## config.mk

```make
export PLATFORM = asap7
export DESIGN_NAME = card_sprite_ctrl_flat
export DESIGN_NICKNAME = d
export VERILOG_FILES = /design/src/rtl/card_pkg.sv /design/src/rtl/card_sprite_ctrl_if.sv /design/src/rtl/card_slot_hit.sv /design/src/rtl/card_sprite_ctrl.sv /design/src/flat_wrapper.sv
export SDC_FILE = /design/constraint.sdc
export NUM_CORES = 1
export LEC_CHECK = 0
export BUFFER_PORTS_ARGS = -buffer_cell BUFx3_ASAP7_75t_R
export CAP_MARGIN = 20
export CORE_UTILIZATION = 60
export CORNER = WC
export CTS_CLUSTER_DIAMETER = 50
export DETAILED_ROUTE_END_ITERATION = 10
export GPL_TIMING_DRIVEN = 0
export PLACE_DENSITY_LB_ADDON = 0.2
export SYNTH_ARGS = -nofsm -noshare
export SYNTH_HDL_FRONTEND = slang
export SYNTH_SLANG_ARGS = --single-unit
```

## constraint.sdc

```tcl
# times in ps, capacitances in fF
create_clock -name clock -period 1430 [get_ports clock]
set_clock_uncertainty 5 [all_clocks]
set_input_delay 143 -clock clock [delete_from_list [all_inputs] [get_ports clock]]
set_output_delay 143 -clock clock [all_outputs]
set_load 2 [all_outputs]
```

## src/rtl/card_pkg.sv

```systemverilog
`default_nettype none
// -----------------------------------------------------------------------------
// card_pkg : shared card geometry, colour constants and loader FSM state type
// Revision : 1.0
// -----------------------------------------------------------------------------
package card_pkg;

  localparam int CARD_W_LOG2 = 4;
  localparam int CARD_W      = 1 << CARD_W_LOG2;
  localparam int CARD_H_LOG2 = 5;
  localparam int CARD_H      = 32;
  localparam int ADDR_W      = CARD_W_LOG2 + CARD_H_LOG2;
  localparam int COLOR_W     = 3;

  localparam logic [COLOR_W-1:0] TRANSP = 3'b000;

  localparam int SCREEN_W = 256;
  localparam int SCREEN_H = 240;

  typedef enum logic [1:0] {
    IDLE  = 2'd0,
    WRITE = 2'd1,
    ACK   = 2'd2
  } ld_state_t;

endpackage
`default_nettype wire

```

## src/rtl/card_sprite_ctrl_if.sv

```systemverilog
`default_nettype none
// -----------------------------------------------------------------------------
// card_sprite_ctrl_if : loader req/ack handshake and card-image RAM port bundle
// Revision : 1.0
// -----------------------------------------------------------------------------
interface card_sprite_ctrl_if;
  import card_pkg::*;

  logic               ld_req;
  logic [ADDR_W-1:0]  ld_addr;
  logic [COLOR_W-1:0] ld_data;
  logic               ld_ack;

  logic               mem_WE;
  logic               mem_RE;
  logic [ADDR_W-1:0]  mem_wAddr;
  logic [ADDR_W-1:0]  mem_rAddr;
  logic [COLOR_W-1:0] mem_dataIn;
  logic [COLOR_W-1:0] mem_dataOut;

  // The sprite controller is the slave of this bundle.
  modport slave (
    input  ld_req, ld_addr, ld_data, mem_dataOut,
    output ld_ack, mem_WE, mem_RE, mem_wAddr, mem_rAddr, mem_dataIn
  );

  // Loader plus RAM environment.
  modport master (
    output ld_req, ld_addr, ld_data, mem_dataOut,
    input  ld_ack, mem_WE, mem_RE, mem_wAddr, mem_rAddr, mem_dataIn
  );

endinterface
`default_nettype wire

```

## src/rtl/card_slot_hit.sv

```systemverilog
`default_nettype none
// -----------------------------------------------------------------------------
// card_slot_hit : combinational hit test of one card placement, card-relative offset
// Revision : 1.0
// -----------------------------------------------------------------------------
module card_slot_hit
  import card_pkg::*;
(
  input  logic                   pix_x_dummy_unused,
  input  logic [7:0]             pix_x,
  input  logic [7:0]             pix_y,
  input  logic                   pix_active,
  input  logic [7:0]             slot_x,
  input  logic [7:0]             slot_y,
  input  logic                   slot_en,
  output logic                   hit,
  output logic [CARD_W_LOG2-1:0] dx,
  output logic [CARD_H_LOG2-1:0] dy
);

  logic [8:0] w_dx;
  logic [8:0] w_dy;

  // Bit 8 is the borrow: pixel left of / above the card, so no wrap-around.
  always_comb begin
    w_dx = {1'b0, pix_x} - {1'b0, slot_x};
    w_dy = {1'b0, pix_y} - {1'b0, slot_y};
    hit  = slot_en && pix_active && !w_dx[8] && !w_dy[8] &&
           (w_dx < 9'(CARD_W)) && (w_dy < 9'(CARD_H));
    dx   = w_dx[CARD_W_LOG2-1:0];
    dy   = w_dy[CARD_H_LOG2-1:0];
  end

endmodule
`default_nettype wire

```

## src/rtl/card_sprite_ctrl.sv

```systemverilog
`default_nettype none
// -----------------------------------------------------------------------------
// card_sprite_ctrl : card sprite read pipeline and blanking-time image loader
// Revision : 1.0
// -----------------------------------------------------------------------------
module card_sprite_ctrl
  import card_pkg::*;
#(
  parameter int NUM_SLOTS = 4
) (
  input  logic                   clock,
  input  logic                   reset_n,
  input  logic [7:0]             pix_x,
  input  logic [7:0]             pix_y,
  input  logic                   pix_active,
  input  logic [NUM_SLOTS*8-1:0] slot_x,
  input  logic [NUM_SLOTS*8-1:0] slot_y,
  input  logic [NUM_SLOTS-1:0]   slot_en,
  card_sprite_ctrl_if.slave      bus,
  output logic                   px_valid,
  output logic                   px_hit,
  output logic [COLOR_W-1:0]     px_color
);

  logic [NUM_SLOTS-1:0]   w_hit;
  logic [CARD_W_LOG2-1:0] w_dx [NUM_SLOTS];
  logic [CARD_H_LOG2-1:0] w_dy [NUM_SLOTS];
  logic                   w_any;
  logic [ADDR_W-1:0]      w_addr;

  logic                   r_s1_hit;
  logic                   r_s1_valid;
  logic [ADDR_W-1:0]      r_raddr;
  logic                   r_s2_hit;
  logic                   r_s2_valid;

  ld_state_t              r_state;
  ld_state_t              w_next;
  logic                   w_we;
  logic                   w_ack;
  logic                   w_capture;
  logic                   r_we;
  logic                   r_ack;
  logic [ADDR_W-1:0]      r_waddr;
  logic [COLOR_W-1:0]     r_wdata;

  generate
    for (genvar g = 0; g < NUM_SLOTS; g++) begin : g_slot
      card_slot_hit u_hit (
        .pix_x_dummy_unused (1'b0),
        .pix_x      (pix_x),
        .pix_y      (pix_y),
        .pix_active (pix_active),
        .slot_x     (slot_x[8*g +: 8]),
        .slot_y     (slot_y[8*g +: 8]),
        .slot_en    (slot_en[g]),
        .hit        (w_hit[g]),
        .dx         (w_dx[g]),
        .dy         (w_dy[g])
      );
    end
  endgenerate

  // Scan from the top so the lowest-index hitting slot is written last and wins.
  always_comb begin
    w_any  = 1'b0;
    w_addr = '0;
    for (int i = NUM_SLOTS - 1; i >= 0; i--) begin
      if (w_hit[i]) begin
        w_any  = 1'b1;
        w_addr = {w_dy[i], w_dx[i]};
      end
    end
  end

  always_ff @(posedge clock or negedge reset_n) begin
    if (!reset_n) begin
      r_s1_hit   <= 1'b0;
      r_s1_valid <= 1'b0;
      r_raddr    <= '0;
      r_s2_hit   <= 1'b0;
      r_s2_valid <= 1'b0;
    end else begin
      r_s1_hit   <= w_any;
      r_s1_valid <= pix_active;
      if (w_any) begin
        r_raddr <= w_addr;
      end
      r_s2_hit   <= r_s1_hit;
      r_s2_valid <= r_s1_valid;
    end
  end

  assign bus.mem_rAddr = r_raddr;
  assign bus.mem_RE    = r_s1_hit;

  // The RAM output register is the second pipeline stage, so the colour is
  // qualified directly from mem_dataOut alongside the registered hit flag.
  assign px_valid = r_s2_valid;
  assign px_hit   = r_s2_hit && (bus.mem_dataOut != TRANSP);
  assign px_color = px_hit ? bus.mem_dataOut : '0;

  always_ff @(posedge clock or negedge reset_n) begin
    if (!reset_n) begin
      r_state <= IDLE;
    end else begin
      r_state <= w_next;
    end
  end

  always_comb begin
    w_next = r_state;
    case (r_state)
      IDLE:    if (bus.ld_req && !pix_active) w_next = WRITE;
      WRITE:   w_next = ACK;
      ACK:     w_next = IDLE;
      default: w_next = IDLE;
    endcase
  end

  always_comb begin
    w_we      = (w_next == WRITE);
    w_ack     = (w_next == ACK);
    w_capture = (r_state == IDLE) && (w_next == WRITE);
  end

  // Outputs are registered off the next state so they align with the state.
  always_ff @(posedge clock or negedge reset_n) begin
    if (!reset_n) begin
      r_we    <= 1'b0;
      r_ack   <= 1'b0;
      r_waddr <= '0;
      r_wdata <= '0;
    end else begin
      r_we  <= w_we;
      r_ack <= w_ack;
      if (w_capture) begin
        r_waddr <= bus.ld_addr;
        r_wdata <= bus.ld_data;
      end
    end
  end

  assign bus.mem_WE     = r_we;
  assign bus.mem_wAddr  = r_waddr;
  assign bus.mem_dataIn = r_wdata;
  assign bus.ld_ack     = r_ack;

endmodule
`default_nettype wire
```

## src/flat_wrapper.sv

```systemverilog
// flat-port wrapper written by rule: the top's interface ports become plain ports
module card_sprite_ctrl_flat import card_pkg::*;
#(
  parameter int NUM_SLOTS = 4
)
  (clock, reset_n, pix_x, pix_y, pix_active, slot_x, slot_y, slot_en, px_valid, px_hit, px_color, bus_ld_req, bus_ld_addr, bus_ld_data, bus_mem_dataOut, bus_ld_ack, bus_mem_WE, bus_mem_RE, bus_mem_wAddr, bus_mem_rAddr, bus_mem_dataIn);
  card_sprite_ctrl_if bus_i ();
  input  logic clock;
  input  logic reset_n;
  input  logic [7:0] pix_x;
  input  logic [7:0] pix_y;
  input  logic pix_active;
  input  logic [NUM_SLOTS*8-1:0] slot_x;
  input  logic [NUM_SLOTS*8-1:0] slot_y;
  input  logic [NUM_SLOTS-1:0] slot_en;
  output logic px_valid;
  output logic px_hit;
  output logic [COLOR_W-1:0] px_color;
  input wire logic [$bits(bus_i.ld_req)-1:0] bus_ld_req;
  input wire logic [$bits(bus_i.ld_addr)-1:0] bus_ld_addr;
  input wire logic [$bits(bus_i.ld_data)-1:0] bus_ld_data;
  input wire logic [$bits(bus_i.mem_dataOut)-1:0] bus_mem_dataOut;
  output wire logic [$bits(bus_i.ld_ack)-1:0] bus_ld_ack;
  output wire logic [$bits(bus_i.mem_WE)-1:0] bus_mem_WE;
  output wire logic [$bits(bus_i.mem_RE)-1:0] bus_mem_RE;
  output wire logic [$bits(bus_i.mem_wAddr)-1:0] bus_mem_wAddr;
  output wire logic [$bits(bus_i.mem_rAddr)-1:0] bus_mem_rAddr;
  output wire logic [$bits(bus_i.mem_dataIn)-1:0] bus_mem_dataIn;
  assign bus_i.ld_req = bus_ld_req;
  assign bus_i.ld_addr = bus_ld_addr;
  assign bus_i.ld_data = bus_ld_data;
  assign bus_i.mem_dataOut = bus_mem_dataOut;
  assign bus_ld_ack = bus_i.ld_ack;
  assign bus_mem_WE = bus_i.mem_WE;
  assign bus_mem_RE = bus_i.mem_RE;
  assign bus_mem_wAddr = bus_i.mem_wAddr;
  assign bus_mem_rAddr = bus_i.mem_rAddr;
  assign bus_mem_dataIn = bus_i.mem_dataIn;
  card_sprite_ctrl #(.NUM_SLOTS(NUM_SLOTS)) u_core (.clock(clock), .reset_n(reset_n), .pix_x(pix_x), .pix_y(pix_y), .pix_active(pix_active), .slot_x(slot_x), .slot_y(slot_y), .slot_en(slot_en), .bus(bus_i), .px_valid(px_valid), .px_hit(px_hit), .px_color(px_color));
endmodule
```

## asap7_excerpts/config.mk

```make
# From asap7/config.mk (excerpt)
# A value set with ?= is a default, which the design's own settings replace.
export DONT_USE_CELLS          = *x1p*_ASAP7* *xp*_ASAP7*
export DONT_USE_CELLS          += SDF* ICG*
export PLACE_DENSITY ?= 0.60
export MIN_ROUTING_LAYER       ?= M2
export MIN_CLK_ROUTING_LAYER   ?= M4
export MAX_ROUTING_LAYER       ?= M7
```

## asap7_excerpts/tech.lef

```lef
# From asap7/lef/asap7_tech_1x_201209.lef (excerpt)
LAYER M2
  TYPE ROUTING ;
  DIRECTION HORIZONTAL ;
  WIDTH 0.018 ;
  PITCH 0.045 0.036 ;
END M2
LAYER M3
  TYPE ROUTING ;
  DIRECTION VERTICAL ;
  PITCH 0.036 ;
  WIDTH 0.018 ;
END M3
LAYER M4
  TYPE ROUTING ;
  DIRECTION HORIZONTAL ;
  PITCH 0.048 ;
  WIDTH 0.024 ;
END M4
LAYER M5
  TYPE ROUTING ;
  DIRECTION VERTICAL ;
  PITCH 0.048 ;
  WIDTH 0.024 ;
END M5
LAYER M6
  TYPE ROUTING ;
  DIRECTION HORIZONTAL ;
  PITCH 0.064 ;
  WIDTH 0.032 ;
END M6
LAYER M7
  TYPE ROUTING ;
  DIRECTION VERTICAL ;
  PITCH 0.064 ;
  WIDTH 0.032 ;
  TYPE ROUTING ;
  DIRECTION VERTICAL ;
END M7
# From asap7/lef/asap7sc7p5t_28_R_1x_220121a.lef (excerpt)
SITE asap7sc7p5t
  CLASS CORE ;
  SIZE 0.054 BY 0.270 ;
END asap7sc7p5t
```

## asap7_excerpts/setRC.tcl

```tcl
# From asap7/setRC.tcl (excerpt)
# kohm/um and fF/um, for estimates until the routed wires are extracted.
set_layer_rc -layer M2 -resistance 4.62311E-02 -capacitance 1.84542E-01
set_layer_rc -layer M3 -resistance 3.63251E-02 -capacitance 1.53955E-01
set_layer_rc -layer M4 -resistance 2.03083E-02 -capacitance 1.89434E-01
set_layer_rc -layer M5 -resistance 1.93005E-02 -capacitance 1.71593E-01
set_layer_rc -layer M6 -resistance 1.18619E-02 -capacitance 1.76146E-01
set_layer_rc -layer M7 -resistance 1.25311E-02 -capacitance 1.47030E-01
set_wire_rc -signal -resistance 3.23151E-02 -capacitance 1.73323E-01
set_wire_rc -clock -resistance 5.13971E-02 -capacitance 1.44549E-01
```

## asap7_excerpts/cells.lib

```liberty
/* Parts of the Liberty data used for synthesis and timing (excerpt, values as in the source).
   Cells: for some kinds of gate, the type with the most total area after synthesis of the first
   run. Some cells of the worst setup path after layout of the first run are included. Delay tables
   are given for some arcs of that path, cut to the rows and columns near its slews and loads. Of an
   arc's conditions, only those that set its delay on the path are kept. Further tables are
   examples, with their first few index points only. Units and nominal conditions, the same in each
   file, are given once. Other cells, attributes and tables are omitted. */
/* asap7/lib/NLDM/asap7sc7p5t_AO_RVT_SS_nldm_211120.lib.gz */
library (asap7sc7p5t_AO_RVT_SS_nldm_211120) {
  delay_model : table_lookup;
  capacitive_load_unit (1,ff);
  leakage_power_unit : "1pW";
  time_unit : "1ps";
  voltage_unit : "1V";
  nom_temperature : 100;
  nom_voltage : 0.63;
  operating_conditions (PVT_0P63V_100C) {
    process : 1;
    temperature : 100;
    voltage : 0.63;
  }
  lu_table_template (delay_template_7x7_x1) {
    variable_1 : input_net_transition;
    variable_2 : total_output_net_capacitance;
  }
  cell (AO21x1_ASAP7_75t_R) {
    area : 0.08748;
    pin (Y) {
      direction : output;
      function : "(A1 * A2) + (B)";
      max_capacitance : 46.08;
      timing () {
        related_pin : "A2";
        timing_sense : positive_unate;
        timing_type : combinational;
        cell_fall (delay_template_7x7_x1) {
          index_1 ("20, 40");
          index_2 ("0.72, 1.44, 2.88");
          values ( \
            "32.7014, 37.2763, 45.1823", \
            "38.4522, 42.9665, 50.8931" \
          );
        }
      }
    }
    pin (A1) {
      direction : input;
      capacitance : 0.514506;
    }
    pin (A2) {
      direction : input;
      capacitance : 0.528252;
    }
    pin (B) {
      direction : input;
      capacitance : 0.529141;
    }
  }
}
/* asap7/lib/NLDM/asap7sc7p5t_INVBUF_RVT_SS_nldm_220122.lib.gz */
library (asap7sc7p5t_INVBUF_RVT_SS_nldm_211120) {
  lu_table_template (delay_template_7x7_x1) {
    variable_1 : input_net_transition;
    variable_2 : total_output_net_capacitance;
  }
  cell (INVx1_ASAP7_75t_R) {
    area : 0.04374;
    leakage_power () {
      value : 707.158;
    }
    pin (Y) {
      direction : output;
      function : "!A";
      max_capacitance : 46.08;
      timing () {
        related_pin : "A";
        timing_sense : negative_unate;
        timing_type : combinational;
        cell_rise (delay_template_7x7_x1) {
          index_1 ("10, 20, 40, 80");
          index_2 ("1.44, 2.88, 5.76, 11.52");
          values ( \
            "16.4251, 25.6911, 44.1006, 80.8881", \
            "20.0288, 29.3156, 47.7034, 84.4857", \
            "26.8262, 36.9058, 55.3468, 92.0173", \
            "36.0015, 49.924, 70.5385, 107.323" \
          );
        }
      }
    }
    pin (A) {
      direction : input;
      capacitance : 0.578766;
    }
  }
}
/* asap7/lib/NLDM/asap7sc7p5t_OA_RVT_SS_nldm_211120.lib.gz */
library (asap7sc7p5t_OA_RVT_SS_nldm_211120) {
  lu_table_template (delay_template_7x7_x1) {
    variable_1 : input_net_transition;
    variable_2 : total_output_net_capacitance;
  }
  cell (OA211x2_ASAP7_75t_R) {
    area : 0.11664;
    pin (Y) {
      direction : output;
      function : "(A1 * B * C) + (A2 * B * C)";
      max_capacitance : 92.16;
      timing () {
        related_pin : "C";
        timing_sense : positive_unate;
        timing_type : combinational;
        when : "(A1 * A2 * B)";
        cell_fall (delay_template_7x7_x1) {
          index_1 ("40, 80, 160");
          index_2 ("1.44, 2.88");
          values ( \
            "67.6786, 73.9354", \
            "82.7357, 88.9136", \
            "109.168, 115.834" \
          );
        }
      }
    }
    pin (A1) {
      direction : input;
      capacitance : 0.452518;
    }
    pin (A2) {
      direction : input;
      capacitance : 0.481403;
    }
    pin (B) {
      direction : input;
      capacitance : 0.364942;
    }
    pin (C) {
      direction : input;
      capacitance : 0.375156;
    }
  }
}
/* asap7/lib/NLDM/asap7sc7p5t_SEQ_RVT_SS_nldm_220123.lib */
library (asap7sc7p5t_SEQ_RVT_SS_nldm_220123) {
  power_lut_template (passive_power_template_7x1) {
    variable_1 : input_transition_time;
  }
  cell (DFFASRHQNx1_ASAP7_75t_R) {
    area : 0.37908;
    leakage_power () {
      value : 4004.39;
    }
    pin (QN) {
      direction : output;
      function : "IQN";
      max_capacitance : 46.08;
    }
    pin (CLK) {
      direction : input;
      capacitance : 0.433982;
      internal_power () {
        when : "(!D * !RESETN * !SETN * !QN)";
        rise_power (passive_power_template_7x1) {
          index_1 ("5, 10");
          values ( \
            "0.212268, 0.210696" \
          );
        }
      }
    }
    pin (D) {
      direction : input;
      capacitance : 0.527811;
    }
    pin (RESETN) {
      direction : input;
      capacitance : 0.704025;
    }
    pin (SETN) {
      direction : input;
      capacitance : 1.02641;
    }
    ff (IQN,IQNN) {
      clear : "!SETN";
      clocked_on : "CLK";
      next_state : "!D";
      preset : "!RESETN";
    }
  }
}
/* asap7/lib/NLDM/asap7sc7p5t_SIMPLE_RVT_SS_nldm_211120.lib.gz */
library (asap7sc7p5t_SIMPLE_RVT_SS_nldm_211120) {
  lu_table_template (delay_template_7x7_x1) {
    variable_1 : input_net_transition;
    variable_2 : total_output_net_capacitance;
  }
  cell (FAx1_ASAP7_75t_R) {
    area : 0.20412;
    pin (CON) {
      direction : output;
      function : "(!A * !B) + (!A * !CI) + (!B * !CI)";
      max_capacitance : 46.08;
      timing () {
        related_pin : "CI";
        timing_sense : negative_unate;
        timing_type : combinational;
        when : "(!A * B)";
        cell_rise (delay_template_7x7_x1) {
          index_1 ("20, 40, 80");
          index_2 ("0.72, 1.44, 2.88");
          values ( \
            "32.0129, 41.5366, 60.1928", \
            "38.159, 47.5405, 66.3862", \
            "48.9991, 60.1423, 78.7871" \
          );
        }
      }
    }
    pin (SN) {
      direction : output;
      function : "(A * B * !CI) + (A * !B * CI) + (!A * B * CI) + (!A * !B * !CI)";
      max_capacitance : 46.08;
    }
    pin (A) {
      direction : input;
      capacitance : 1.68142;
    }
    pin (B) {
      direction : input;
      capacitance : 1.83977;
    }
    pin (CI) {
      direction : input;
      capacitance : 1.3961;
    }
  }
  cell (MAJx2_ASAP7_75t_R) {
    area : 0.13122;
    leakage_power () {
      value : 2690.65;
    }
    pin (Y) {
      direction : output;
      function : "(A * B) + (A * C) + (B * C)";
      max_capacitance : 92.16;
    }
    pin (A) {
      direction : input;
      capacitance : 0.55588;
    }
    pin (B) {
      direction : input;
      capacitance : 1.04623;
    }
    pin (C) {
      direction : input;
      capacitance : 0.882621;
    }
  }
  cell (NAND2x1_ASAP7_75t_R) {
    area : 0.08748;
    pin (Y) {
      direction : output;
      function : "(!A) + (!B)";
      max_capacitance : 46.08;
      timing () {
        related_pin : "A";
        timing_sense : negative_unate;
        timing_type : combinational;
        cell_fall (delay_template_7x7_x1) {
          index_1 ("40, 80");
          index_2 ("0.72, 1.44, 2.88, 5.76");
          values ( \
            "18.3263, 22.4295, 29.7093, 42.6", \
            "23.3257, 28.7459, 37.6811, 52.6073" \
          );
        }
      }
    }
    pin (A) {
      direction : input;
      capacitance : 0.924899;
    }
    pin (B) {
      direction : input;
      capacitance : 0.924444;
    }
  }
  cell (OR4x1_ASAP7_75t_R) {
    area : 0.10206;
    pin (Y) {
      direction : output;
      function : "(A) + (B) + (C) + (D)";
      max_capacitance : 46.08;
      timing () {
        related_pin : "B";
        timing_sense : positive_unate;
        timing_type : combinational;
        cell_fall (delay_template_7x7_x1) {
          index_1 ("10, 20, 40");
          index_2 ("5.76, 11.52");
          values ( \
            "87.5914, 117.189", \
            "89.3761, 118.943", \
            "93.4106, 122.963" \
          );
        }
      }
    }
    pin (A) {
      direction : input;
      capacitance : 0.553988;
    }
    pin (B) {
      direction : input;
      capacitance : 0.50988;
    }
    pin (C) {
      direction : input;
      capacitance : 0.505853;
    }
    pin (D) {
      direction : input;
      capacitance : 0.524946;
    }
  }
  cell (XNOR2x2_ASAP7_75t_R) {
    area : 0.16038;
    leakage_power () {
      value : 3279.96;
    }
    pin (Y) {
      direction : output;
      function : "(A * B) + (!A * !B)";
      max_capacitance : 92.16;
      timing () {
        related_pin : "B";
        timing_sense : negative_unate;
        timing_type : combinational;
        when : "!A";
        cell_fall (delay_template_7x7_x1) {
          index_1 ("20, 40, 80");
          index_2 ("1.44, 2.88, 5.76");
          values ( \
            "55.9515, 61.5495, 70.5937", \
            "61.3654, 66.9726, 76.0082", \
            "69.093, 74.6678, 83.7015" \
          );
        }
      }
    }
    pin (A) {
      direction : input;
      capacitance : 0.902191;
    }
    pin (B) {
      direction : input;
      capacitance : 0.858791;
    }
  }
}
```

== Word-level counts from Yosys, hierarchy flattened ==
Index checks and enable logic that the tools add are counted.

* Register bits: 29
* Logic and storage cells: 74
* Input port bits: 103
* Output and inout port bits: 29

* Magnitude comparators: 8
* Equal/unequal tests: 3
* Add/subtract/negate cells: 8
* Muxes and demuxes: 11
* Reductions and logical operators: 34

{| class="wikitable"
|+ Operators with widths
! cell !! number
|-
| $sub A8 B8 Y9 || 8
|-
| $lt A9 B5 Y1 const B || 4
|-
| $lt A9 B6 Y1 const B || 4
|-
| $mux W9 || 4
|-
| $logic_and A1 B1 Y1 || 23
|-
| $logic_not A1 Y1 || 9
|-
| $eq A2 B1 Y1 const B || 2
|-
| $mux W1 || 4
|-
| $pmux W2 S2 || 1
|-
| $mux W3 || 1
|-
| $reduce_bool A3 Y1 || 1
|-
| $eq A2 B2 Y1 const B || 1
|-
| $logic_not A2 Y1 || 1
|-
| $mux W2 || 1
|}

== Depth between registers and ports, before layout ==
Gate-level depths: netlist of the first run.

* Depth after elaboration: 10
* Depth in mapped cells: 19
* Gate-level depth less buffers: 17

== Modules after synthesis ==
A second synthesis of the first run with hierarchy kept.

* Cell total of the unflattened synthesis: 537
* Area, all modules: 64.385 µm²

{| class="wikitable"
|+ Modules (own cells, without submodules)
! module !! seq. area each (µm²) !! area an instance (µm²) !! times used !! cells an instance
|-
| card_slot_hit || 0.000 || 11.095 || 4 || 99
|-
| card_sprite_ctrl || 10.235 || 20.004 || 1 || 141
|}

== Least setup slack after synthesis of the first run ==
OpenSTA, ideal clock, no wires.

* Kind: input -> register
* Start: input port pix_y[0]
* End: register u_core.r_raddr[5], in the netlist u_core.bus.mem_rAddr[5]
* Stages on the path: 18
* Data required time: 1413.1 ps
* Path buffers: 1
* Path slack: 489.6 ps
* Arrival time: 923.5 ps
* Setup time: 11.9 ps
* Cells stage by stage: BUFx4f > INVx1 > NAND2x1 > FAx1 > INVx1 > FAx1 > INVx1 > FAx1 > INVx1 > FAx1 > XNOR2x1 > XNOR2x2 > AO21x1 > OR4x1 > OR5x1 > OR4x1 > OA211x2 > AO21x2

* Cells in the longest elaborated chain, start to end: 9
* Elaborated cells on any way between the ends: 32
* Those cells by class: 4 x add/sub; 4 x order compare; 8 x mux; 16 x reduce/logical

{| class="wikitable"
|+ Ends and longest elaborated chain
! what !! RTL line !! source
|-
| from (decl) || flat_wrapper.sv:11 || <nowiki>input logic [7:0] pix_y;</nowiki>
|-
| branches (longest 9 deep; another with $sub A8 B8 Y9) || - ||
|-
| to (signal assigned) || card_sprite_ctrl.sv:87 || <nowiki>r_raddr <= w_addr;</nowiki>
|-
| to (decl) || card_sprite_ctrl.sv:33 || <nowiki>logic [ADDR_W-1:0] r_raddr;</nowiki>
|}

Parallel ways; which one is timed is not known.
A chain may end at the register's enable or synchronous reset.

== Worst setup path after layout of the first run ==
* Start: input port pix_y[0]
* End: register u_core.r_raddr[2], in the netlist u_core.bus.mem_rAddr[2]

Same word-level chain as after synthesis.

== Cells and area after synthesis of the first run, for the excerpt's cell types ==
{| class="wikitable"
|+ Cells by type
! cell !! number !! area of all instances (µm²)
|-
| DFFASRHQNx1 || 27 || 10.235
|-
| XNOR2x2 || 39 || 6.255
|-
| INVx1 || 103 || 4.505
|-
| MAJx2 || 30 || 3.937
|-
| FAx1 || 19 || 3.878
|-
| NAND2x1 || 42 || 3.674
|-
| AO21x1 || 30 || 2.624
|-
| OA211x2 || 10 || 1.166
|-
| OR4x1 || 10 || 1.021
|-
| types not in the excerpt (40) || 226 || 27.469
|-
| total || 536 || 64.764
|}

== Cell delays on the worst setup path of the routed design of the first run ==
With extracted wires. A load is pins plus wire; the timer also models wire resistance, so a delay can differ from the table's value at that load.

* Kind: input -> register
* Arrival at the input port: 143.0 ps

{| class="wikitable"
|+ Arc by arc
! cell !! timing arc !! edge in and out !! wire delay to the input (ps) !! input slew (ps) !! load capacitance (fF) !! arc delay (ps)
|-
| BUFx4f || A->Y || fall->fall || 0.1 || 0.2 || 5.85 || 29.0
|-
| INVx1 || A->Y || fall->rise || 0.5 || 22.3 || 3.65 || 35.0
|-
| NAND2x1 || A->Y || rise->fall || 0.2 || 58.2 || 1.60 || 26.1
|-
| FAx1 || CI->CON || fall->rise || 0.1 || 26.0 || 0.85 || 35.6
|-
| INVx1 || A->Y || rise->fall || 0.1 || 59.4 || 1.56 || 28.5
|-
| FAx1 || CI->CON || fall->rise || 0.1 || 30.3 || 0.76 || 35.7
|-
| INVx1 || A->Y || rise->fall || 0.1 || 56.5 || 1.44 || 27.1
|-
| FAx1 || CI->CON || fall->rise || 0.1 || 28.3 || 2.00 || 51.3
|-
| INVx1 || A->Y || rise->fall || 0.2 || 87.3 || 1.44 || 33.3
|-
| FAx1 || CI->CON || fall->rise || 0.1 || 35.4 || 2.45 || 59.3
|-
| XNOR2x1 || B->Y || rise->rise || 0.2 || 99.3 || 1.01 || 48.3
|-
| XNOR2x2 || B->Y || rise->fall || 0.1 || 35.4 || 1.59 || 60.6
|-
| AO21x1 || B->Y || fall->fall || 0.3 || 19.6 || 0.56 || 33.8
|-
| OR4x1 || C->Y || fall->fall || 0.0 || 13.7 || 0.74 || 57.7
|-
| OR5x1 || E->Y || fall->fall || 0.1 || 22.2 || 0.59 || 72.8
|-
| OR4x1 || B->Y || fall->fall || 0.0 || 24.1 || 6.43 || 93.2
|-
| OA211x2 || C->Y || fall->fall || 0.4 || 81.4 || 0.78 || 80.3
|-
| AO21x1 || A2->Y || fall->fall || 0.1 || 21.2 || 0.59 || 32.2
|}

* Arrival time: 985.5 ps
* Data required time: 1503.0 ps
* Path slack: 517.5 ps

==> results of run 1 <==
[through the flow]
step           util (%)  worst slack, ps
6_report           74.9              517
2_1_floorplan         -              490
3_3_place_gp       74.5              434
3_5_place_dp       74.5              428
4_1_cts            74.9              520
5_1_grt            74.9              496
[kinds of logic after synthesis]
logic type | count (synthesis) | share of synthesized area, %
buffers and inverters | 130 | 11.0
adder cells (fa/ha/maj) | 49 | 12.1
other | 1 | 0.0675
AND/OR/NAND/NOR | 145 | 21.6
flip-flops | 27 | 15.8
AO/OA/AOI/OAI | 123 | 24.3
XOR/XNOR | 61 | 15.2
[worst max-delay path by stage]
stage / from / cells after the start / end
2_1_floorplan: pix_y[0] / 18 / u_core.bus.mem_rAddr[5]
3_3_place_gp: pix_y[0] / 18 / u_core.bus.mem_rAddr[5]
3_5_place_dp: pix_y[0] / 18 / u_core.bus.mem_rAddr[5]
4_1_cts: pix_y[0] / 18 / u_core.bus.mem_rAddr[2]
5_1_grt: pix_y[0] / 18 / u_core.bus.mem_rAddr[6]
6_report: pix_y[0] / 18 / u_core.bus.mem_rAddr[2]
[power breakdown]
part           switching, W  internal (W)
sequential       0.00000249     0.0000207
clock            0.00000553    0.00000217
combinational     0.0000270     0.0000318
[state kept, by name (all words and copies together), names as in the netlist]
register / count
u_core.r_s1_valid: 1
u_core.bus.mem_RE: 1
u_core.px_valid: 1
u_core.r_s2_hit: 1
u_core.bus.mem_wAddr: 9
u_core.bus.mem_dataIn: 3
u_core.bus.mem_rAddr: 9
u_core.bus.ld_ack: 1
u_core.bus.mem_WE: 1
[per-layer routing]
layer	up-vias	GRT usage [%]	part of all wire, %
M1	2042	-	-
M3	377	26.5	51
M7	-	0	0
M4	73	2.68	12
M5	0	3.13	4.4
M2	2891	24.7	32
M6	0	0	0
[layout by cell type (no fill, tap or decap), types with 4 or more instances in the layout]
master / Yosys / final
TIEHIx1: 1 / 27
BUFx2: 8 / 11
INVx2: 5 / 5
AND4x1: 10 / 10
OA21x2: 11 / 11
NAND3x1: 4 / 4
AND3x1: 6 / 6
AOI211x1: 4 / 4
AO22x1: 7 / 7
OA211x2: 10 / 10
INVx1: 103 / 103
OR3x1: 14 / 14
AO211x2: 4 / 4
AND2x2: 23 / 23
OR4x1: 10 / 10
NAND2x1: 42 / 42
BUFx3: 7 / 130
OAI21x1: 8 / 8
NOR2x1: 21 / 21
XOR2x2: 20 / 20
MAJx2: 30 / 30
AO21x1: 30 / 30
AO221x1: 15 / 15
AOI21x1: 7 / 7
OA22x2: 4 / 4
OAI22x1: 7 / 7
XNOR2x2: 39 / 39
AOI22x1: 5 / 5
FAx1: 19 / 19
DFFASRHQNx1: 27 / 27
[worst reg2reg max path: cells and delay by family, from the launching register on]
| kind | cells | stage delay (ps) |
|---|---|---|
| compound gates | 1 | 34 |
| simple gates | 2 | 63 |
| buf+inv | 2 | 106 |
| flops | 1 | 114 |
[cell type report]
class | instances | area (um2) | area share, %
multi-input cells | 378 | 47.4 | 59.8
repair buffers | 123 | 10.8 | 13.6
flip-flops and latches | 27 | 10.2 | 12.9
inverters | 110 | 4.99 | 6.29
well taps | 76 | 2.22 | 2.80
plain buffers | 20 | 2.13 | 2.69
tie cells | 27 | 1.18 | 1.49
clock buffers | 3 | 0.219 | 0.276
clock inverters | 1 | 0.117 | 0.147
==> summary.md, run 1 <==
| Metric | Value |
|---|---|
| Outcome | finished, final reports clean |
| Total CTS buffers | 3 |
| Post-Layout Cell Count | ~770 |
| DP HPWL | 1290 um |
| Setup-failing EPs final | 0 |
| Std-Cell Rows | 38 |
| Placed Instances | around 760 |
| Clock transition at path regs | 76 ps |
| GR Util All Layers | 11.8% |
| Chip width | 12.4 um |
| WHS | between 50 and 60 ps |
| Antenna fix cells | 0 |
| Leak | 824 nW |
| R2R depth | 5 |
| H-Tree Depth | 1 |
| Synthesized cell area | 64.8 um2 |
| DRC | 0 |
| RSZ-0062 raised after global routing | no |
| Clock Sink Count | 27 |
| Synthesis-stage register bit count | 27 |
| Worst-Margin Slew | 147 ps |
| Setup TNS | 0 ps |
| Nets@finish | between 800 and 900 |
| Wire length on M2 | 470 um |
| WL/cell | 1.94 um |
| Filler cells | between 500 and 600 |
| Remaining antenna violation count | 0 |
| CTS resizes | 0 |
| Library cells used by synthesis | 49 |
| Buf+Inv Stages, Crit Path | 5 |
| Max incr delay on CP | 93 ps |
| Sequential area share after synthesis | 15.8% |
| # Max-Cap Violations | 0 |
| Total gr overflow | 0 |
| Post-Syn Instances | 536 |
| Layout cell share with drive strength beyond 1 | 45.0% |
| Final wirelength | 1480 um |
| Setup Fix Bufs, Post-CTS | 0 |
| Hold_buf cts | 0 |
| Post-route cell area | slightly below 80 um2 |
| Core area | 106 um2 |
| M4 wire len | 183 um |
| Placed cell area | 78.9 um2 |
| Number of buffers added on ports | 123 |
| Worst-skew pair later-pin latency | slightly below 80 ps |
| Synth area leader | DFFASRHQNx1 |
| Global-route wire length before repair | 2370 um |
| Slew Limit Headroom | 54.0% |
| Die area | 153 um2 |
| Peak supply drop | 0.797 mV |
| FF-to-FF End | u_core.bus.mem_dataIn[2] |
| Final Hold Viols | 0 |
| Max FO, Critical Path | 8 |
| CP endpoint kind | register |
| WS Path Type | in -> reg |
| Most frequent cell after synthesis | INVx1 |
| Crit path cell chain | BUFx4f, INVx1, NAND2x1, FAx1, INVx1, FAx1, INVx1, FAx1, INVx1, FAx1, XNOR2x1, XNOR2x2, AO21x1, OR4x1, OR5x1, OR4x1, OA211x2, AO21x1 |
| Commonest cells in the netlist | INVx1, NAND2x1, XNOR2x2 |
| YS warnings | 1 |
| FF-to-FF setup slack | approximately 1100 ps |
| PD cells | 1140 nW/um2 |
| Layout area overhead | 22.3% |
| Via Count | between 5000 and 6000 |
| Period utilization | between 60% and 70% |
| Initial Util | 61.2% |
| Share of flip-flops with an asynchronous set or reset | 100% |
| Total power draw | 0.0000905 W |
| Critical-path top delay cell | OR4x1 |
| Slew Limit Fails | 0 |
| Max clock buf depth | 2 |
| DR vias/cell | ~7.0 |
| M3 WL | 764 um |
| Final Critical Period | about 900 ps |
| Synth area leaders | DFFASRHQNx1, XNOR2x2, INVx1 |
| Reg2Reg Launch Point | u_core.bus.ld_ack |
| Startpoint Class | input pin |
| Clock root buffer | BUFx2 |
| Routability cong. | 0.578 |
| Pin count of the biggest net entering global routing | 28 |
| IO Pins | 132 |
| Vias in the first global route | 5272 |
| Post-synth top area share | 15.8% |
| DRT iter0 DRCs | 92 |
| Hold Path Class | in -> async |
| Ys flop type | DFFASRHQNx1 |
| Max Clk Rate | ~1100 MHz |
| CP arrival | 986 ps |
| CP top delay family | simple AND/OR/NAND/NOR gates |
| Die height | 12.4 um |
| DR pass1 iterations | 4 |
| Syn avg cell area | 0.121 um2 |
| CP required | 1503 ps |
| CTS tree | built |
(Power assumes the default switching activity.)
==> run 2: changes to the inputs <==
--- a/config.mk
+++ b/config.mk
@@ -7,7 +7,7 @@
 export LEC_CHECK = 0
 export BUFFER_PORTS_ARGS = -buffer_cell BUFx3_ASAP7_75t_R
 export CAP_MARGIN = 20
-export CORE_UTILIZATION = 60
+export CORE_UTILIZATION = 56
 export CORNER = WC
 export CTS_CLUSTER_DIAMETER = 50
 export DETAILED_ROUTE_END_ITERATION = 10
==> constraint.sdc (replaced) <==
# times in ps, capacitances in fF
create_clock -name clock -period 900 [get_ports clock]
set_clock_uncertainty 5 [all_clocks]
set_input_delay 90 -clock clock [delete_from_list [all_inputs] [get_ports clock]]
set_output_delay 90 -clock clock [all_outputs]
set_load 2 [all_outputs]
==> run 2 against run 1 <==
Critical path depth did not move. Clock power rose by 69%. Non-clock buffer count did not move. Clock-buffer cell count rose by 1. Largest power group unchanged. Worst setup slack got worse by 490 ps. Sequential share of layout area barely moved. Routed wire length fell by 2.0%. Die area rose by 6.0%. First-iteration DRC count rose by 24%. Power rose by 59%. Worst hold slack got worse by 40 ps.
==> summary.md, run 2 (synthesized netlist as in run 1, its figures left out) <==
| Metric | Value |
|---|---|
| Outcome | finished, final reports clean (unchanged) |
| Total CTS buffers | 3 (unchanged) |
| Pin count of the biggest net entering global routing | 28 (unchanged) |
| Die area | 163 um2 (was 153 um2) |
| Core area | 113 um2 (was 106 um2) |
| WS Path Type | in -> reg (unchanged) |
| Post-Layout Cell Count | 767 (was 765) |
| Leak | 825 nW (was 824 nW) |
| Final Critical Period | 869 ps |
| Initial Util | 57.5% (was 61.2%) |
| WP depth | 18 (unchanged) |
| Most common cell after layout, fill and taps aside | BUFx3 (unchanged) |
| # Max-Cap Violations | 0 (unchanged) |
| Final Hold Viols | 0 (unchanged) |
| IO Pins | 132 (unchanged) |
| Global-route wire length before repair | 2320 um (was 2370 um) |
| Routability cong. | 0.562 (was 0.578) |
| Layout cell share with drive strength beyond 1 | 45.0% (unchanged) |
| Wire length on M2 | 518 um (was 470 um) |
| Peak supply drop | 1.78 mV (was 0.797 mV) |
| H-Tree Depth | 1 (unchanged) |
| CTS resizes | 0 (unchanged) |
| M3 WL | 713 um (was 764 um) |
| Setup Fix Bufs, Post-CTS | 0 (unchanged) |
| CTS tree | built (unchanged) |
| Max clock buf depth | 2 (unchanged) |
| Slew Limit Fails | 0 (unchanged) |
| Vias in the first global route | 5130 (was 5272) |
| Total gr overflow | 0 (unchanged) |
| Clock root buffer | BUFx4 (was BUFx2) |
| Max Clk Rate | 1150 MHz |
| PD cells | 1820 nW/um2 (was 1140 nW/um2) |
| Critical-path top delay cell | OR4x1 (unchanged) |
| Placed Instances | 763 (was 761) |
| CP top delay family | simple AND/OR/NAND/NOR gates (unchanged) |
| Final wirelength | 1450 um (was 1480 um) |
| Die height | 12.8 um (was 12.4 um) |
| Setup-failing EPs final | 0 (unchanged) |
| R2R depth | 5 (unchanged) |
| Placed cell area | 78.9 um2 (about the same) |
| Clock transition at path regs | 39 ps (was 76 ps) |
| Chip width | 12.8 um (was 12.4 um) |
| Startpoint Class | input pin (unchanged) |
| Antenna fix cells | 0 (unchanged) |
| Std-Cell Rows | 39 (was 38) |
| WHS | 12.1 ps (was 52.1 ps) |
| Worst-Margin Slew | 142 ps (was 147 ps) |
| RSZ-0062 raised after global routing | no (unchanged) |
| Hold_buf cts | 0 (unchanged) |
| CP endpoint kind | register (unchanged) |
| Max FO, Critical Path | 8 (unchanged) |
| CP required | 969 ps (was 1503 ps) |
| DR vias/cell | 6.92 (was 7.04) |
| DR pass1 iterations | 4 (unchanged) |
| Crit path cell chain | BUFx4f, INVx1, NAND2x1, FAx1, INVx1, FAx1, INVx1, FAx1, INVx1, FAx1, XNOR2x1, XNOR2x2, AO21x1, OR4x1, OR5x1, OR4x1, OA211x2, AO21x2 (was BUFx4f, INVx1, NAND2x1, FAx1, INVx1, FAx1, INVx1, FAx1, INVx1, FAx1, XNOR2x1, XNOR2x2, AO21x1, OR4x1, OR5x1, OR4x1, OA211x2, AO21x1) |
| Layout area overhead | 22.5% (was 22.3%) |
| WL/cell | 1.90 um (was 1.94 um) |
| Post-route cell area | 79.3 um2 (was 79.2 um2) |
| Remaining antenna violation count | 0 (unchanged) |
| DRT iter0 DRCs | 114 (was 92) |
| GR Util All Layers | 10.7% (was 11.8%) |
| Setup TNS | 0 ps (unchanged) |
| Nets@finish | 812 (unchanged) |
| Clock Sink Count | 27 (unchanged) |
| Worst-skew pair later-pin latency | 77 ps (was 78 ps) |
| Number of buffers added on ports | 123 (unchanged) |
| CP arrival | 938 ps (was 986 ps) |
| Buf+Inv Stages, Crit Path | 5 (unchanged) |
| Hold Path Class | in -> async (unchanged) |
| DP HPWL | 1280 um (was 1290 um) |
| DRC | 0 (unchanged) |
| Max incr delay on CP | 93 ps (about the same) |
| Via Count | 5304 (was 5383) |
| Commonest non-fill, non-tap cells in the layout | BUFx3, INVx1, NAND2x1 (unchanged) |
| M4 wire len | 167 um (was 183 um) |
| Period utilization | 96.6% |
| Slew Limit Headroom | 55.5% (was 54.0%) |
[run 2: cell count changes in the layout (fill, tap and decap cells not counted), sizes merged]
cell / previous run / this run
BUF: 146 / 147
INV: 111 / 110
[run 2: where the power goes]
part	switching [W]	internal [W]	leakage [nW]
Combinational	0.0000431	0.0000505	754
Clock	0.00000737	0.00000557	5.89
Sequential	0.00000381	0.0000329	64.5
Total	0.0000543	0.0000889	825
[run 2: final timing paths]
path	start	to	slack (ps)
max	pix_y[0]	u_core.bus.mem_rAddr[5]	31
min	reset_n	u_core.r_s2_hit	12
max reg2reg	u_core.bus.ld_ack	u_core.bus.mem_dataIn[2]	559
min reg2reg	u_core.r_s1_valid	u_core.px_valid	62
max in group asynchronous	reset_n	u_core.bus.mem_rAddr[2]	843
min in group clock	pix_active	u_core.r_s1_valid	14
[run 2: layer usage]
metal / track usage [%] / part of all wire [%] / up-vias
M7: 0 / 0 / -
M6: 0 / 0 / 0
M5: 2.56 / 3.7 / 0
M4: 1.99 / 11 / 68
M3: 22.4 / 49 / 336
M2: 25.1 / 36 / 2857
M1: - / - / 2043
[run 2: area by class of cell]
cell class	instances	area (um2)
buffer	20	2.13
clock buffer	4	0.379
fill	663	33.3
inverter	110	4.99
multi-input combinational	378	47.4
sequential	27	10.2
tap	78	2.27
tie	27	1.18
timing repair buffer	123	10.8
[run 2: per-stage QoR]
step | setup WS [ps] | util [%] | total power [W]
3_3_place_gp | -43.9 | 70.1 | 0.000131
3_5_place_dp | -52.9 | 70.1 | 0.000132
5_1_grt | 3.48 | 70.4 | 0.000150
2_1_floorplan | 12.6 | - | 0.000104
4_1_cts | 31.4 | 70.4 | 0.000145
6_report | 30.6 | 70.4 | 0.000144
==> run 3: changes to the inputs <==
--- a/config.mk
+++ b/config.mk
@@ -13,6 +13,7 @@
 export DETAILED_ROUTE_END_ITERATION = 10
 export GPL_TIMING_DRIVEN = 0
 export PLACE_DENSITY_LB_ADDON = 0.2
+export RECOVER_POWER = 50
 export SYNTH_ARGS = -nofsm -noshare
 export SYNTH_HDL_FRONTEND = slang
 export SYNTH_SLANG_ARGS = --single-unit
==> run 3 against run 2 <==
Critical path depth unchanged. First-iteration DRC count decreased by 2.6%. Non-clock buffer count did not move. Sequential share of layout area about the same. Clock-buffer cell count unchanged. Flip-flop and latch count is the same. Maximum frequency hardly changed. Cell count unchanged. Largest power group unchanged. Worst hold slack better by 9.2 ps. Clock power hardly changed. Highest routed layer unchanged. Global-route usage unchanged.
==> summary.md, run 3 (synthesized netlist as in run 1, its figures left out) <==
| Metric | Value |
|---|---|
| Placed Instances | 763 (unchanged) |
| CTS tree | built (unchanged) |
| Chip width | 12.8 um (unchanged) |
| Hold Path Class | in -> reg (was in -> async) |
| # Max-Cap Violations | 0 (unchanged) |
| Max FO, Critical Path | 8 (unchanged) |
| CP endpoint kind | register (unchanged) |
| RSZ-0062 raised after global routing | no (unchanged) |
| DRT iter0 DRCs | 111 (was 114) |
| Worst setup margin | 30.6 ps (about the same) |
| Clock root buffer | BUFx4 (unchanged) |
| M4 wire len | 163 um (was 167 um) |
| H-Tree Depth | 1 (unchanged) |
| Total gr overflow | 0 (unchanged) |
| Hold_buf cts | 0 (unchanged) |
| Startpoint Class | input pin (unchanged) |
| Final Critical Period | 869 ps (about the same) |
| Via Count | 5290 (was 5304) |
| CTS resizes | 0 (unchanged) |
| Setup Fix Bufs, Post-CTS | 0 (unchanged) |
| Pin count of the biggest net entering global routing | 28 (unchanged) |
| Setup-failing EPs final | 0 (unchanged) |
| Clock transition at path regs | 38 ps (was 39 ps) |
| Remaining antenna violation count | 0 (unchanged) |
| FF-to-FF End | u_core.bus.mem_dataIn[2] (unchanged) |
| WL/cell | 1.89 um (was 1.90 um) |
| R2R depth | 5 (unchanged) |
| Final Hold Viols | 0 (unchanged) |
| Routability cong. | 0.562 (unchanged) |
| Slew Limit Headroom | 46.2% (was 55.5%) |
| Reg2Reg Launch Point | u_core.bus.ld_ack (unchanged) |
| DR vias/cell | 6.90 (was 6.92) |
| Worst-Margin Slew | 172 ps (was 142 ps) |
| Nets@finish | 812 (unchanged) |
| Max Clk Rate | 1150 MHz (about the same) |
| Period utilization | 96.6% (about the same) |
| Worst-skew pair later-pin latency | 77 ps (about the same) |
| Filler cells | 667 (was 663) |
| Layout area overhead | 22.3% (was 22.5%) |
| End point of the critical path | u_core.bus.mem_rAddr[2] (was u_core.bus.mem_rAddr[5]) |
| DR pass1 iterations | 4 (unchanged) |
| WS Path Type | in -> reg (unchanged) |
| Peak supply drop | 1.78 mV (about the same) |
| Wire length on M2 | 520 um (was 518 um) |
| Leak | 820 nW (was 825 nW) |
| Die area | 163 um2 (unchanged) |
| CP startpoint | pix_y[0] (unchanged) |
| Antenna fix cells | 0 (unchanged) |
| Post-route cell area | 79.2 um2 (was 79.3 um2) |
| M3 WL | 714 um (was 713 um) |
| Placed cell area | 78.9 um2 (unchanged) |
| IO Pins | 132 (unchanged) |
| Final wirelength | 1450 um (about the same) |
| Core area | 113 um2 (unchanged) |
| Most common cell after layout, fill and taps aside | BUFx3 (unchanged) |
| Layout cell share with drive strength beyond 1 | 45.0% (unchanged) |
| Slew Limit Fails | 0 (unchanged) |
| Total power draw | 0.000144 W (about the same) |
| CP arrival | 937 ps (was 938 ps) |
| Place WS | -52.9 ps (unchanged) |
| GR Util All Layers | 10.7% (unchanged) |
| Number of buffers added on ports | 123 (unchanged) |
| Std-Cell Rows | 39 (unchanged) |
| DRC | 0 (unchanged) |
| Die height | 12.8 um (unchanged) |
| Post-Layout Cell Count | 767 (unchanged) |
| PD cells | 1810 nW/um2 (was 1820 nW/um2) |
| DP HPWL | 1280 um (unchanged) |
| Vias in the first global route | 5130 (unchanged) |
| Clock Sink Count | 27 (unchanged) |
| Global-route wire length before repair | 2320 um (unchanged) |
| Outcome | finished, final reports clean (unchanged) |
| Final Util | 70.4% (about the same) |
| FF-to-FF setup slack | 560 ps (was 559 ps) |
| Commonest non-fill, non-tap cells in the layout | BUFx3, INVx1, NAND2x1 (unchanged) |
| CP required | 968 ps (was 969 ps) |
| Total CTS buffers | 3 (unchanged) |
| Initial Util | 57.5% (unchanged) |
| Max clock buf depth | 2 (unchanged) |
## run 3: final cells by class
type | count | area [um2] | share of cell area (%)
multi-input combinational | 378 | 47.4 | 59.8
timing repair buffer | 123 | 10.7 | 13.5
sequential | 27 | 10.2 | 12.9
inverter | 110 | 4.99 | 6.29
tap | 78 | 2.27 | 2.87
buffer | 20 | 2.13 | 2.69
tie | 27 | 1.18 | 1.49
clock buffer | 4 | 0.379 | 0.479
## run 3: report_power, final
| group | leakage, nW | switching [W] | total [W] | internal, W |
|---|---|---|---|---|
| clock network | 5.89 | 0.00000742 | 0.0000130 | 0.00000557 |
| registers | 64.5 | 0.00000381 | 0.0000367 | 0.0000329 |
| logic | 750 | 0.0000431 | 0.0000940 | 0.0000501 |
## run 3: critical path: stages
cell and delay [ps]:
BUFx4f 29, INVx1 36, NAND2x1 26, FAx1 33, INVx1 27, FAx1 33
INVx1 26, FAx1 55, INVx1 35, FAx1 60, XNOR2x1 48, XNOR2x2 62
AO21x1 35, OR4x1 59, OR5x1 74, OR4x1 93, OA211x2 81, AO21x1 32
## run 3: worst min path at each step
stage	start	endpoint	slack, ps	depth (start not counted)
3_3_place_gp	u_core.r_s1_valid	u_core.px_valid	63	1
2_1_floorplan	reset_n	u_core.bus.ld_ack	57	0
4_1_cts	pix_active	u_core.r_s1_valid	14	1
3_5_place_dp	u_core.r_s1_valid	u_core.px_valid	64	1
6_report	pix_active	u_core.r_s1_valid	21	1
5_1_grt	pix_active	u_core.r_s1_valid	18	1
## run 3: layer usage
metal / vias to the layer above / share of wire (%) / global-route usage [%]
M5: 0 / 3.7 / 2.56
M1: 2043 / - / -
M2: 2859 / 36 / 25.1
M4: 66 / 11 / 1.99
M3: 322 / 49 / 22.4
M7: - / 0 / 0
M6: 0 / 0 / 0
## run 3: metrics by stage
stage	hold WS [ps]	TNS, ps
after floorplan	56.8	0
after global placement	62.5	-300
after detailed placement	64.0	-390
after CTS	13.9	0
after global routing	18.1	0
final	21.3	0
